[src/rtl/romem_arbiter_pkg.sv]
// Shared types and helpers for the instruction-memory read arbiter.
package romem_arb_pkg;

   typedef enum logic [1:0] {
      StIdle,
      StIssue,
      StWait
   } state_e;

   localparam int unsigned DefaultTimeout = 8;

   // Width of an encoded requester id; never narrower than one bit.
   function automatic int unsigned id_width(input int unsigned n_req);
      return (n_req > 1) ? $clog2(n_req) : 1;
   endfunction

endpackage

[src/rtl/romem_arbiter_if.sv]
// Requester and memory-side signal bundle of the read arbiter.
interface romem_arbiter_if #(
   parameter int unsigned N_REQ        = 2,
   parameter int unsigned WORD_SIZE    = 32,
   parameter int unsigned ADDRESS_SIZE = 16
);

   logic [N_REQ-1:0]              req_i;
   logic [N_REQ*ADDRESS_SIZE-1:0] addr_i;
   logic [N_REQ-1:0]              gnt_o;
   logic [N_REQ-1:0]              rvalid_o;
   logic                          rerr_o;
   logic [WORD_SIZE-1:0]          rdata_o;
   logic                          busy_o;
   logic                          mem_enable_o;
   logic [ADDRESS_SIZE-1:0]       mem_address_o;
   logic [WORD_SIZE-1:0]          mem_data_i;
   logic                          mem_data_ready_i;

   modport slave (
      input  req_i, addr_i, mem_data_i, mem_data_ready_i,
      output gnt_o, rvalid_o, rerr_o, rdata_o, busy_o, mem_enable_o, mem_address_o
   );

   modport master (
      output req_i, addr_i, mem_data_i, mem_data_ready_i,
      input  gnt_o, rvalid_o, rerr_o, rdata_o, busy_o, mem_enable_o, mem_address_o
   );

endinterface

[src/rtl/romem_arbiter_rr_picker.sv]
// Combinational round-robin picker: first set request after ptr, wrapping.
module rr_picker
   import romem_arb_pkg::*;
#(
   parameter int unsigned N_REQ = 2,
   parameter int unsigned IdW   = id_width(N_REQ)
) (
   input  logic [N_REQ-1:0] req,
   input  logic [IdW-1:0]   ptr,
   output logic [N_REQ-1:0] gnt,
   output logic [IdW-1:0]   id
);

   int unsigned idx;
   logic        found;

   always_comb begin
      gnt   = '0;
      id    = '0;
      found = 1'b0;
      idx   = 0;
      // ptr itself is visited last, so the requester just served has lowest priority.
      for (int unsigned k = 1; k <= N_REQ; k++) begin
         idx = (32'(ptr) + k) % N_REQ;
         if (!found && req[idx]) begin
            found    = 1'b1;
            gnt[idx] = 1'b1;
            id       = IdW'(idx);
         end
      end
   end

endmodule

[src/rtl/romem_arbiter.sv]
// Round-robin arbiter sharing a read-only memory with registered DATA_READY
// between N_REQ requesters; aborts an access after TIMEOUT WAIT cycles.
module romem_arbiter
   import romem_arb_pkg::*;
#(
   parameter int unsigned N_REQ        = 2,
   parameter int unsigned WORD_SIZE    = 32,
   parameter int unsigned ADDRESS_SIZE = 16,
   parameter int unsigned TIMEOUT      = DefaultTimeout
) (
   input logic            clk,
   input logic            rst,
   romem_arbiter_if.slave bus
);

   localparam int unsigned     IdW     = id_width(N_REQ);
   localparam int unsigned     CntW    = $clog2(TIMEOUT);
   localparam logic [IdW-1:0]  PtrRst  = IdW'(N_REQ - 1);
   localparam logic [CntW-1:0] CntLast = CntW'(TIMEOUT - 1);

   state_e                  state_q, state_d;
   logic [IdW-1:0]          rr_ptr_q, rr_ptr_d;
   logic [IdW-1:0]          id_q, id_d;
   logic [CntW-1:0]         cnt_q, cnt_d;
   logic [ADDRESS_SIZE-1:0] addr_q, addr_d;
   logic [WORD_SIZE-1:0]    rdata_q, rdata_d;
   logic [N_REQ-1:0]        rvalid_q, rvalid_d;
   logic                    rerr_q, rerr_d;

   logic [N_REQ-1:0]        pick_gnt;
   logic [IdW-1:0]          pick_id;
   logic                    any_req;
   logic [N_REQ-1:0]        done_onehot;
   logic [ADDRESS_SIZE-1:0] req_addr [N_REQ];

   for (genvar k = 0; k < N_REQ; k++) begin : g_addr
      assign req_addr[k] = bus.addr_i[k*ADDRESS_SIZE +: ADDRESS_SIZE];
   end

   assign any_req     = |bus.req_i;
   assign done_onehot = N_REQ'(1'b1) << id_q;

   rr_picker #(
      .N_REQ (N_REQ),
      .IdW   (IdW)
   ) u_rr_picker (
      .req (bus.req_i),
      .ptr (rr_ptr_q),
      .gnt (pick_gnt),
      .id  (pick_id)
   );

   always_ff @(posedge clk) begin
      if (!rst) begin
         state_q  <= StIdle;
         rr_ptr_q <= PtrRst;
         id_q     <= '0;
         cnt_q    <= '0;
         addr_q   <= '0;
         rdata_q  <= '0;
         rvalid_q <= '0;
         rerr_q   <= 1'b0;
      end else begin
         state_q  <= state_d;
         rr_ptr_q <= rr_ptr_d;
         id_q     <= id_d;
         cnt_q    <= cnt_d;
         addr_q   <= addr_d;
         rdata_q  <= rdata_d;
         rvalid_q <= rvalid_d;
         rerr_q   <= rerr_d;
      end
   end

   always_comb begin
      state_d  = state_q;
      rr_ptr_d = rr_ptr_q;
      id_d     = id_q;
      cnt_d    = cnt_q;
      addr_d   = addr_q;
      rdata_d  = rdata_q;
      rvalid_d = '0;
      rerr_d   = 1'b0;
      unique case (state_q)
         StIdle: begin
            if (any_req) begin
               state_d  = StIssue;
               rr_ptr_d = pick_id;
               id_d     = pick_id;
               cnt_d    = '0;
               addr_d   = req_addr[pick_id];
            end
         end
         // DATA_READY may still be high from the previous access; not looked at here.
         StIssue: state_d = StWait;
         StWait: begin
            cnt_d = cnt_q + 1'b1;
            if (bus.mem_data_ready_i) begin
               rdata_d  = bus.mem_data_i;
               rvalid_d = done_onehot;
               state_d  = StIdle;
            end else if (cnt_q == CntLast) begin
               rdata_d  = '0;
               rvalid_d = done_onehot;
               rerr_d   = 1'b1;
               state_d  = StIdle;
            end
         end
         default: state_d = StIdle;
      endcase
   end

   always_comb begin
      bus.gnt_o        = '0;
      bus.busy_o       = 1'b0;
      bus.mem_enable_o = 1'b0;
      unique case (state_q)
         StIdle: bus.gnt_o = pick_gnt;
         StIssue, StWait: begin
            bus.busy_o       = 1'b1;
            bus.mem_enable_o = 1'b1;
         end
         default: ;
      endcase
   end

   assign bus.rvalid_o      = rvalid_q;
   assign bus.rerr_o        = rerr_q;
   assign bus.rdata_o       = rdata_q;
   assign bus.mem_address_o = addr_q;

endmodule
[src/flat_wrapper.sv]
// flat-port wrapper written by rule: the top's interface ports become plain ports
module romem_arbiter_flat import romem_arb_pkg::*;
#(
   parameter int unsigned N_REQ        = 2,
   parameter int unsigned WORD_SIZE    = 32,
   parameter int unsigned ADDRESS_SIZE = 16,
   parameter int unsigned TIMEOUT      = DefaultTimeout
)
  (clk, rst, bus_req_i, bus_addr_i, bus_mem_data_i, bus_mem_data_ready_i, bus_gnt_o, bus_rvalid_o, bus_rerr_o, bus_rdata_o, bus_busy_o, bus_mem_enable_o, bus_mem_address_o);
  romem_arbiter_if #(.N_REQ(N_REQ), .WORD_SIZE(WORD_SIZE), .ADDRESS_SIZE(ADDRESS_SIZE)) bus_i ();
  input logic clk;
  input logic rst;
  input wire logic [$bits(bus_i.req_i)-1:0] bus_req_i;
  input wire logic [$bits(bus_i.addr_i)-1:0] bus_addr_i;
  input wire logic [$bits(bus_i.mem_data_i)-1:0] bus_mem_data_i;
  input wire logic [$bits(bus_i.mem_data_ready_i)-1:0] bus_mem_data_ready_i;
  output wire logic [$bits(bus_i.gnt_o)-1:0] bus_gnt_o;
  output wire logic [$bits(bus_i.rvalid_o)-1:0] bus_rvalid_o;
  output wire logic [$bits(bus_i.rerr_o)-1:0] bus_rerr_o;
  output wire logic [$bits(bus_i.rdata_o)-1:0] bus_rdata_o;
  output wire logic [$bits(bus_i.busy_o)-1:0] bus_busy_o;
  output wire logic [$bits(bus_i.mem_enable_o)-1:0] bus_mem_enable_o;
  output wire logic [$bits(bus_i.mem_address_o)-1:0] bus_mem_address_o;
  assign bus_i.req_i = bus_req_i;
  assign bus_i.addr_i = bus_addr_i;
  assign bus_i.mem_data_i = bus_mem_data_i;
  assign bus_i.mem_data_ready_i = bus_mem_data_ready_i;
  assign bus_gnt_o = bus_i.gnt_o;
  assign bus_rvalid_o = bus_i.rvalid_o;
  assign bus_rerr_o = bus_i.rerr_o;
  assign bus_rdata_o = bus_i.rdata_o;
  assign bus_busy_o = bus_i.busy_o;
  assign bus_mem_enable_o = bus_i.mem_enable_o;
  assign bus_mem_address_o = bus_i.mem_address_o;
  romem_arbiter #(.N_REQ(N_REQ), .WORD_SIZE(WORD_SIZE), .ADDRESS_SIZE(ADDRESS_SIZE), .TIMEOUT(TIMEOUT)) u_core (.clk(clk), .rst(rst), .bus(bus_i));
endmodule
[config.mk]
export PLATFORM = asap7
export DESIGN_NAME = romem_arbiter_flat
export DESIGN_NICKNAME = d
export VERILOG_FILES = /design/src/rtl/romem_arbiter_pkg.sv /design/src/rtl/romem_arbiter_if.sv /design/src/rtl/romem_arbiter_rr_picker.sv /design/src/rtl/romem_arbiter.sv /design/src/flat_wrapper.sv
export SDC_FILE = /design/constraint.sdc
export NUM_CORES = 1
export LEC_CHECK = 0
export BUFFER_PORTS_ARGS = -buffer_cell BUFx4_ASAP7_75t_R
export CAP_MARGIN = 20
export CORE_AREA = 0.5 0.5 6.7 12.9
export CORNER = TC
export CTS_CLUSTER_SIZE = 28
export DETAILED_ROUTE_END_ITERATION = 10
export DIE_AREA = 0 0 7.2 13.4
export PLACE_DENSITY = 0.84
export SLEW_MARGIN = 25
export SYNTH_ARGS = -nofsm -noshare
export SYNTH_HDL_FRONTEND = slang
export SYNTH_SLANG_ARGS = --single-unit
[constraint.sdc]
# times in ps, capacitances in fF
create_clock -name clk -period 650 [get_ports clk]
set_clock_uncertainty 5 [all_clocks]
set_input_delay 0 -clock clk [delete_from_list [all_inputs] [get_ports clk]]
set_output_delay 0 -clock clk [all_outputs]
set_load 1 [all_outputs]
==> run summary, run 1 <==
Status -> finished, final reports clean
Leakage -> 62.10 nW
Num Clock Sinks -> 58
CP arrival -> 362 ps
Total length of routed wires -> 973 um
Worst slack, placed -> 360.9 ps
Most common cell after layout, fill and taps aside -> BUFx4
Detailed Route Iter0 Violations -> 89
Die H -> 13.40 um
Worst Path Max Fanout -> 13
Placed inst area -> 52.18 sq um
Register area -> 16.91 sq um
Max Buffers Root-to-Sink -> 2
Worst skew pair latency -> 61 ps
WL/cell -> 1.540 um
Worst Tran Pin Value -> 128.8 ps
Fillers -> 288
Overall via count from detail_route -> 3,738
Nature of the critical path endpoint -> flop
Largest net degree at the start of global routing -> 59
Yosys reg bits -> 58
Max Cap Viol -> 0
Critical path's largest stage delay -> 73 ps
Final hold slack -> 7.382 ps
H-tree Lvls -> 3
Pre-antenna DRT Iters -> 2
Fmax -> 3221 MHz
M2 Wirelength -> 290 um
CP Data Required Time -> 701 ps
Hpwl dp -> 572.5 um
Placer Congestion -> 0.5338
N_diodes -> 0
Startpoint Class -> flop
Mapped cell area -> 38.72 sq um
Rows -> 45
# port buffers -> 123
Worst Slack Setup Final -> 339.6 ps
Cell variety after synth -> 22
Slew Viols, Final -> 0
Vias in the first global route -> 3,621
Area of the multi-input gates -> 17.07 sq um
Nets -> 606
Die W -> 7.200 um
Setup Fix Bufs, Post-CTS -> 0
Power per cell area -> 4406 nW/um^2
CP delay by family, top -> buffers and inverters
Syn avg cell area -> 0.1265 sq um
Inserted Clock Buffers -> 9
# resized after CTS -> 0
Unrepaired setup endpoints after global routing -> no
Type of the most critical hold path -> in -> reg
Crit path buf inv count -> 4
Cells along the critical path -> INVx1 -> OR3x1 -> BUFx6f -> BUFx6f -> AO221x1 -> BUFx2 -> AND3x1
Synthesis warning total -> 1
Root buf cell -> BUFx4
Total core area -> 74.80 sq um
First-pass GRT wire length -> 1479 um
Worst path depth -> 7
Die area -> 96.48 sq um
Setup TNS -> 0 ps
CP max-delay cell -> DFFHQNx1
# setup viols final -> 0
Synth Net Count -> 375
Most used cell, CP -> BUFx6f
Minimum clock period -> 310.4 ps
Tot GR Track Use -> 12.20%
GRT overflow -> 0
Vias/cell -> 5.915
TritonCTS clock tree -> built
Hold Crit Depth -> 3
Final hold violation count -> 0
Final core utilization -> 83.80%
IO Pins -> 124
Post-route ant nets -> 0
Sequential element share of the synthesized area -> 43.67%
Fin crit share -> 47.76%
R2r setup slk -> 340 ps
Final instance area -> 62.68 sq um
Reg2Reg Depth -> 7
Relative slew slack -> 59.74%
Area Overhead vs Synth -> 61.86%
Most frequent cells in the layout -> BUFx4 (132), BUFx2 (121), INVx1 (61)
M4 WL -> 95 um
Mapped Cells -> 306
CP Class -> reg -> reg
Clock-pin slew on the worst setup and hold paths -> 19 ps
DR WL M3 -> 546 um
Share of layout cells above drive strength 1 -> 60.33%
Initial Util -> 51.77%
VDD IR-drop max -> 1.317 mV
DRC viols -> 0
power breakdown:
part | leakage, nW | internal (mW) | switching [mW]
registers | 12.9 | 0.114 | 0.00418
clock network | 2.23 | 0.0489 | 0.0364
logic | 47.0 | 0.0451 | 0.0270
total | 62.1 | 0.209 | 0.0676
worst min-delay path: cells and delay by family:
family / cells / cell delay (ps)
and+or+nand+nor: 1 / 18
buffers and inverters: 1 / 38
AOI/OAI and AO/OA: 1 / 30
kinds of logic after synthesis:
logic type	Yosys count	synth area share, %
flops	58	43.67
compound gates	62	19.69
buf+inv	86	12.24
simple gates	100	24.40
sequential cells by signal (all words and copies together) (netlist names):
name,flops
u_core.cnt_q,3
u_core.bus.rdata_o,32
u_core.bus.mem_address_o,16
u_core.bus.rvalid_o,2
u_core.id_q,1
u_core.bus.rerr_o,1
u_core.state_q,2
u_core.rr_ptr_q,1
Yosys cell counts:
master	n	area share, %
OA21x2	5	1.3
BUFx2	18	3.4
AND2x4	10	3.8
OA211x2	4	1.2
AND4x1	3	0.79
INVx1	61	6.9
AO221x1	16	6.0
OR2x2	1	0.23
AND2x2	42	9.5
AO211x2	1	0.60
AND5x1	1	0.30
NOR2x1	2	0.45
AO21x1	4	0.90
AND3x2	3	0.79
AO32x1	32	9.6
DFFHQNx1	58	44
AND3x1	17	3.8
BUFx6f	3	1.1
OR3x1	3	0.68
NAND2x1	18	4.1
BUFx3	3	0.68
INVx2	1	0.15
area by class of cell:
type                            count  area share (%)
Timing Repair Buffer              244           34.33
Multi-Input combinational cell    162           27.24
Sequential cell                    58           26.98
Inverter                           62           4.350
Tap cell                           90           4.187
Clock buffer                       16           2.908
through the flow:
stage / power [mW] / cells
final: 0.2762 / 632
after global routing: 0.2834 / 632
after CTS: 0.2737 / 617
after detailed placement: 0.1793 / 497
after global placement: 0.1782 / 495
after floorplan: 0.1563 / 306
routing by layer:
layer | track usage (%) | share of wire (%) | vias up
M5 | 4.495 | 4.2 | 0
M1 | - | - | 1492
M4 | 5.315 | 9.8 | 65
M3 | 28.64 | 56 | 271
M2 | 20.01 | 30 | 1910
M7 | 0 | 0 | -
M6 | 0 | 0 | 0
final timing paths:
kind	start	endpoint
setup / recovery	u_core.state_q[1]	u_core.bus.mem_address_o[8]
hold / removal	bus_mem_data_ready_i	u_core.bus.rdata_o[7]
setup reg to reg	u_core.state_q[1]	u_core.bus.mem_address_o[8]
hold reg to reg	u_core.id_q	u_core.bus.rvalid_o[0]
repair_timing:
action,in CTS,in global routing
hold endpoints to repair,50,8
hold buffers,104,15
setup endpoints to repair,0,0
No activity file was read; power rests on OpenSTA's default activity.
==> inputs of run 2 (changes only) <==
--- a/config.mk
+++ b/config.mk
@@ -7,12 +7,12 @@
 export LEC_CHECK = 0
 export BUFFER_PORTS_ARGS = -buffer_cell BUFx4_ASAP7_75t_R
 export CAP_MARGIN = 20
-export CORE_AREA = 0.5 0.5 6.7 12.9
+export CORE_AREA = 0.5 0.5 6.9 13.3
 export CORNER = TC
 export CTS_CLUSTER_SIZE = 28
 export DETAILED_ROUTE_END_ITERATION = 10
-export DIE_AREA = 0 0 7.2 13.4
-export PLACE_DENSITY = 0.84
+export DIE_AREA = 0 0 7.4 13.8
+export PLACE_DENSITY = 0.8
 export SLEW_MARGIN = 25
 export SYNTH_ARGS = -nofsm -noshare
 export SYNTH_HDL_FRONTEND = slang
==> constraint.sdc (replaced) <==
# times in ps, capacitances in fF
create_clock -name clk -period 297 [get_ports clk]
set_clock_uncertainty 5 [all_clocks]
set_input_delay 0 -clock clk [delete_from_list [all_inputs] [get_ports clk]]
set_output_delay 0 -clock clk [all_outputs]
set_load 1 [all_outputs]
==> run summary, run 2 (synthesized netlist as in run 1, its figures left out) <==
Status -> finished, final reports clean
Critical path launch point -> u_core.state_q[1]
Total core area -> 80.18 sq um (+7.2%)
CP Class -> reg -> reg
P_int -> 0.4427 mW (+110%)
Clk network pwr share -> 28.9% (-2.0 points)
Hold wc startpoint -> rst
IO Pins -> 124 (unchanged)
Placed inst area -> 52.15 sq um (about the same)
Cells along the critical path -> INVx1 -> OR3x1 -> BUFx6f -> AO221x1 -> BUFx2 -> AND3x1 -> BUFx2
Reg2Reg Depth -> 7 (unchanged)
Flop pwr share -> 43.9% (+0.9 points)
Share of layout cells above drive strength 1 -> 60.77% (+0.43 points)
Post-route ant nets -> 0 (unchanged)
Critical path's largest stage delay -> 74 ps (about the same)
WL/cell -> 1.477 um (-4.1%)
M3 GRT Util -> 24.18% (-4.5 points)
Crit Reg-Reg Endpoint -> u_core.bus.mem_address_o[1]
Most common cell after layout, fill and taps aside -> BUFx4
M2 GRT Util -> 23.39% (+3.4 points)
Slew Viols, Final -> 0 (unchanged)
Fmax -> 3576 MHz (+11%)
Worst setup path end -> u_core.bus.mem_address_o[1]
Fillers -> 368 (+28%)
Net Switching -> 0.1480 mW (+120%)
Total length of routed wires -> 948 um (-2.6%)
Largest net degree at the start of global routing -> 59 (unchanged)
Grt peak-use layer -> M3
Area Overhead vs Synth -> 62.92%
CP arrival -> 331 ps (-31 ps)
R2r setup slk -> 17 ps (-322 ps)
CP Data Required Time -> 349 ps (-353 ps)
Inserted Clock Buffers -> 9 (unchanged)
Detailed Route Iter0 Violations -> 46 (-48%)
GRT overflow -> 0 (unchanged)
Vias in the first global route -> 3,559 (-1.7%)
Relative slew slack -> 59.27% (-0.47 points)
Leakage -> 62.44 nW (+0.55%)
Clock-pin slew on the worst setup and hold paths -> 19 ps (about the same)
Worst Tran Pin Value -> 130.3 ps (+1.520 ps)
Final instance area -> 63.09 sq um (+0.65%)
Logic pwr share -> 27.1% (+1.0 points)
Vias/cell -> 5.794 (-2.0%)
Nature of the critical path endpoint -> flop
Pre-antenna DRT Iters -> 4 (+2)
Final hold violation count -> 0 (unchanged)
First-pass GRT wire length -> 1472 um (-0.47%)
H-tree Lvls -> 3 (unchanged)
TritonCTS clock tree -> built
Minimum clock period -> 279.6 ps (-30.80 ps)
Initial Util -> 48.30% (-3.5 points)
Layout Cells excl Fill -> 642 (+1.6%)
Rows -> 47 (+4.4%)
Setup TNS -> 0 ps (unchanged)
N_diodes -> 0 (unchanged)
Net Sw Frac -> 25.06% (+0.59 points)
Die H -> 13.80 um (+3.0%)
Die W -> 7.400 um (+2.8%)
CP max-delay cell -> DFFHQNx1
Tot GR Track Use -> 11.49% (-0.71 points)
Crit Reg-Reg Startpoint -> u_core.state_q[1]
Unrepaired setup endpoints after global routing -> no
Worst Path Max Fanout -> 33 (+20)
Num Clock Sinks -> 58 (unchanged)
Grt M4 use -> 4.624% (-0.69 points)
Power per cell area -> 9364 nW/um^2 (+110%)
Power, Total -> 0.5908 mW (+110%)
Die area -> 102.1 sq um (+5.8%)
Hpwl dp -> 565.6 um (-1.2%)
VDD IR-drop max -> 2.751 mV (+110%)
Most used cell, CP -> BUFx2
# setup viols final -> 0 (unchanged)
Overall via count from detail_route -> 3,720 (-0.48%)
Most frequent cells in the layout -> BUFx4 (132), BUFx2 (128), INVx1 (61)
Placer Congestion -> 0.5601 (+4.9%)
Root buf cell -> BUFx4
Max Buffers Root-to-Sink -> 2 (unchanged)
Nets -> 613 (+1.2%)
Placed Cells -> 500 (+0.60%)
Max Cap Viol -> 0 (unchanged)
DRC viols -> 0 (unchanged)
Largest register FFs -> 32 (unchanged)
Startpoint Class -> flop
# port buffers -> 123 (unchanged)
Fin crit share -> 94.15% (+46 points)
Worst skew pair latency -> 60 ps (about the same)
Type of the most critical hold path -> in -> reg
## run 2: changes by cell type in the layout (fill, tap and decap cells not counted)
cell	delta
AND2x4	+1
BUFx2	+7
BUFx10	-1
INVx3	+1
BUFx6f	-1
AND2x2	-1
## run 2: final cells by class
type                    count  area, sq um  area share, %
repair buffers            251        21.96          34.80
multi-input cells         162        17.13          27.16
flip-flops and latches     58        16.91          26.81
well taps                  94        2.741          4.345
inverters                  62        2.726          4.322
clock buffers              14        1.545          2.450
clock inverters             1      0.07290         0.1156
## run 2: worst min path at each step
stage                                   endpoint  slack (ps)  depth (start not counted)
floorplan                      u_core.state_q[0]          14                          1
global placement               u_core.state_q[0]          42                          2
detailed placement             u_core.state_q[0]          42                          2
CTS                        u_core.bus.rdata_o[9]         -18                          3
global route                     u_core.cnt_q[2]           4                          2
finish              u_core.bus.mem_address_o[15]           5                          2
## run 2: routing by layer
metal / wire [um] / part of all wire (%)
M7: 0 / 0
M6: 0 / 0
M5: 29 / 3.1
M4: 104 / 11
M3: 496 / 52
M2: 317 / 33
## run 2: what timing repair did
item | CTS | global route
hold endpoints to repair | 51 | 9
hold buffers | 106 | 21
setup endpoints to repair | 2 | 0
setup buffers | 0 | 0
gates resized for setup | 1 | 0
## run 2: power by group through the flow
stage	clock network (mW)	registers (mW)	logic [mW]
after global routing	0.180	0.260	0.166
after floorplan	0	0.267	0.0748
after global placement	0	0.268	0.121
final	0.171	0.260	0.160
after CTS	0.173	0.260	0.152
after detailed placement	0	0.268	0.122
## run 2: stage by stage
step                      util, %  setup slack [ps]  hold WS, ps
final                       78.69             17.38        5.299
after global routing        78.69             6.743        4.253
after CTS                   76.78             24.35       -17.55
after detailed placement    65.05             41.94        42.04
after global placement      65.05             49.49        41.90
after floorplan                 -             70.68        14.14
## run 2: worst max-delay path: cells and delay by family (launching register included)
kind | cells | cell delay, ps
buffers and inverters | 4 | 95
DFF | 1 | 74
AOI/OAI and AO/OA | 1 | 41
and+or+nand+nor | 2 | 50
==> inputs of run 3 (changes only) <==
--- a/config.mk
+++ b/config.mk
@@ -7,12 +7,13 @@
 export LEC_CHECK = 0
 export BUFFER_PORTS_ARGS = -buffer_cell BUFx4_ASAP7_75t_R
 export CAP_MARGIN = 20
-export CORE_AREA = 0.5 0.5 6.9 13.3
+export CORE_AREA = 0.5 0.5 6.8 13.2
 export CORNER = TC
+export CTS_BUF_LIST = BUFx2_ASAP7_75t_R BUFx4_ASAP7_75t_R BUFx8_ASAP7_75t_R
 export CTS_CLUSTER_SIZE = 28
 export DETAILED_ROUTE_END_ITERATION = 10
-export DIE_AREA = 0 0 7.4 13.8
-export PLACE_DENSITY = 0.8
+export DIE_AREA = 0 0 7.3 13.7
+export PLACE_DENSITY = 0.81
 export SLEW_MARGIN = 25
 export SYNTH_ARGS = -nofsm -noshare
 export SYNTH_HDL_FRONTEND = slang
==> run summary, run 3 (synthesized netlist as in run 1, its figures left out) <==
Relative slew slack -> 61.19% (+1.9 points)
Rows -> 46 (-2.1%)
Total length of routed wires -> 914 um (-3.6%)
Worst Tran Pin Value -> 124.2 ps (-6.151 ps)
H-tree Lvls -> 3 (unchanged)
Most frequent cells in the layout -> BUFx4 (132), BUFx2 (116), INVx1 (61)
Crit Reg-Reg Startpoint -> u_core.state_q[1]
Hold wc startpoint -> rst
VDD IR-drop max -> 2.427 mV (-12%)
Clock-pin slew on the worst setup and hold paths -> 19 ps (about the same)
Final hold slack -> -1.057 ps (-6.356 ps)
N_diodes -> 0 (unchanged)
Reg2Reg Depth -> 7 (unchanged)
Total core area -> 77.13 sq um (-3.8%)
Die H -> 13.70 um (-0.72%)
Startpoint Class -> flop
GRT overflow -> 0 (unchanged)
Root buf cell -> BUFx4
Cells along the critical path -> INVx1 -> OR3x1 -> BUFx6f -> AO221x1 -> BUFx2 -> AND3x1 -> BUFx2
Critical path's largest stage delay -> 73 ps (about the same)
Unrepaired setup endpoints after global routing -> no
Worst skew pair latency -> 60 ps (about the same)
Detailed Route Iter0 Violations -> 85 (+85%)
Crit path buf inv count -> 4 (unchanged)
Initial Util -> 50.21% (+1.9 points)
Max Buffers Root-to-Sink -> 2 (unchanged)
Setup TNS -> 0 ps (unchanged)
Vias/cell -> 5.799 (about the same)
Failing checks -> negative hold slack
Fmax -> 3627 MHz (+1.4%)
# setup viols final -> 0 (unchanged)
Worst Path Max Fanout -> 33 (unchanged)
Type of the most critical hold path -> in -> reg
Pre-antenna DRT Iters -> 4 (unchanged)
Minimum clock period -> 275.7 ps (-3.919 ps)
Status -> finished, violations left
Final hold violation count -> 6 (+6)
Tot GR Track Use -> 11.52% (+0.036 points)
Overall via count from detail_route -> 3,636 (-2.3%)
Largest net degree at the start of global routing -> 59 (unchanged)
Post-route ant nets -> 0 (unchanged)
Nets -> 601 (-2.0%)
DRC viols -> 0 (unchanged)
Num Clock Sinks -> 58 (unchanged)
IO Pins -> 124 (unchanged)
CP Data Required Time -> 349 ps (about the same)
CP delay by family, top -> buffers and inverters
Vias in the first global route -> 3,616 (+1.6%)
Area Overhead vs Synth -> 59.87%
Most common cell after layout, fill and taps aside -> BUFx4
WL/cell -> 1.458 um (-1.3%)
Fin crit share -> 92.83% (-1.3 points)
First-pass GRT wire length -> 1466 um (-0.41%)
Worst path depth -> 7 (unchanged)
Nature of the critical path endpoint -> flop
Leakage -> 61.09 nW (-2.2%)
Max Cap Viol -> 0 (unchanged)
Fillers -> 348 (-5.4%)
Largest register FFs -> 32 (unchanged)
Final core utilization -> 80.26% (+1.6 points)
Placer Congestion -> 0.5187 (-7.4%)
Most used cell, CP -> BUFx2
Hpwl dp -> 555.4 um (-1.8%)
# port buffers -> 123 (unchanged)
Power per cell area -> 9126 nW/um^2 (-2.5%)
Die area -> 100.0 sq um (-2.1%)
Inserted Clock Buffers -> 9 (unchanged)
CP Class -> reg -> reg
Slew Viols, Final -> 0 (unchanged)
Die W -> 7.300 um (-1.4%)
TritonCTS clock tree -> built
CP max-delay cell -> DFFHQNx1
Share of layout cells above drive strength 1 -> 59.81% (-0.95 points)
Critical path launch point -> u_core.state_q[1]
CP arrival -> 328 ps (-4 ps)
Hold Crit Depth -> 2 (unchanged)
==> run 3: what timing repair did <==
item	CTS	global route
hold buffers	103	12
gates resized for setup	1	0
setup endpoints to repair	2	0
setup buffers	0	0
hold endpoints to repair	51	6
==> run 3: path summary, 6_finish.rpt <==
path	to	slack, ps
max	u_core.bus.mem_address_o[1]	21
min	u_core.bus.mem_address_o[4]	-1
max reg2reg	u_core.bus.mem_address_o[1]	21
min reg2reg	u_core.bus.rvalid_o[0]	49
==> run 3: layer usage <==
metal | vias up | global-route usage, % | wire length (um) | part of all wire, %
M1 | 1480 | - | - | -
M2 | 1829 | 23.46 | 306 | 33
M3 | 266 | 24.09 | 474 | 52
M4 | 61 | 3.969 | 97 | 11
M5 | 0 | 4.424 | 35 | 3.8
M6 | 0 | 0 | 0 | 0
M7 | - | 0 | 0 | 0
==> run 3: final cells by class <==
type                            count  area (sq um)  area share (%)
Multi-Input combinational cell    162         17.13           27.67
Clock inverter                      3        0.2041          0.3297
Inverter                           62         2.726           4.404
Clock buffer                       11         1.166           1.884
Timing Repair Buffer              239         21.08           34.06
Sequential cell                    58         16.91           27.32
Tap cell                           92         2.683           4.333
==> run 3: power breakdown <==
| part | internal [mW] | switching [mW] |
|---|---|---|
| clock network | 0.0719 | 0.0791 |
| registers | 0.251 | 0.00897 |
| logic | 0.0970 | 0.0574 |
==> run 3: through the flow <==
| stage | setup slack [ps] | power [mW] | hold WS (ps) | instances | instance area [sq um] |
|---|---|---|---|---|---|
| after global placement | 50.57 | 0.3889 | 41.81 | 498 | 52.09 |
| after CTS | 26.32 | 0.5616 | -17.11 | 615 | 61.03 |
| after detailed placement | 41.42 | 0.3903 | 42.79 | 498 | 52.09 |
| final | 21.30 | 0.5649 | -1.057 | 627 | 61.91 |
| after global routing | 13.31 | 0.5818 | -4.605 | 627 | 61.91 |
| after floorplan | 70.68 | 0.3420 | 14.14 | 306 | 38.72 |
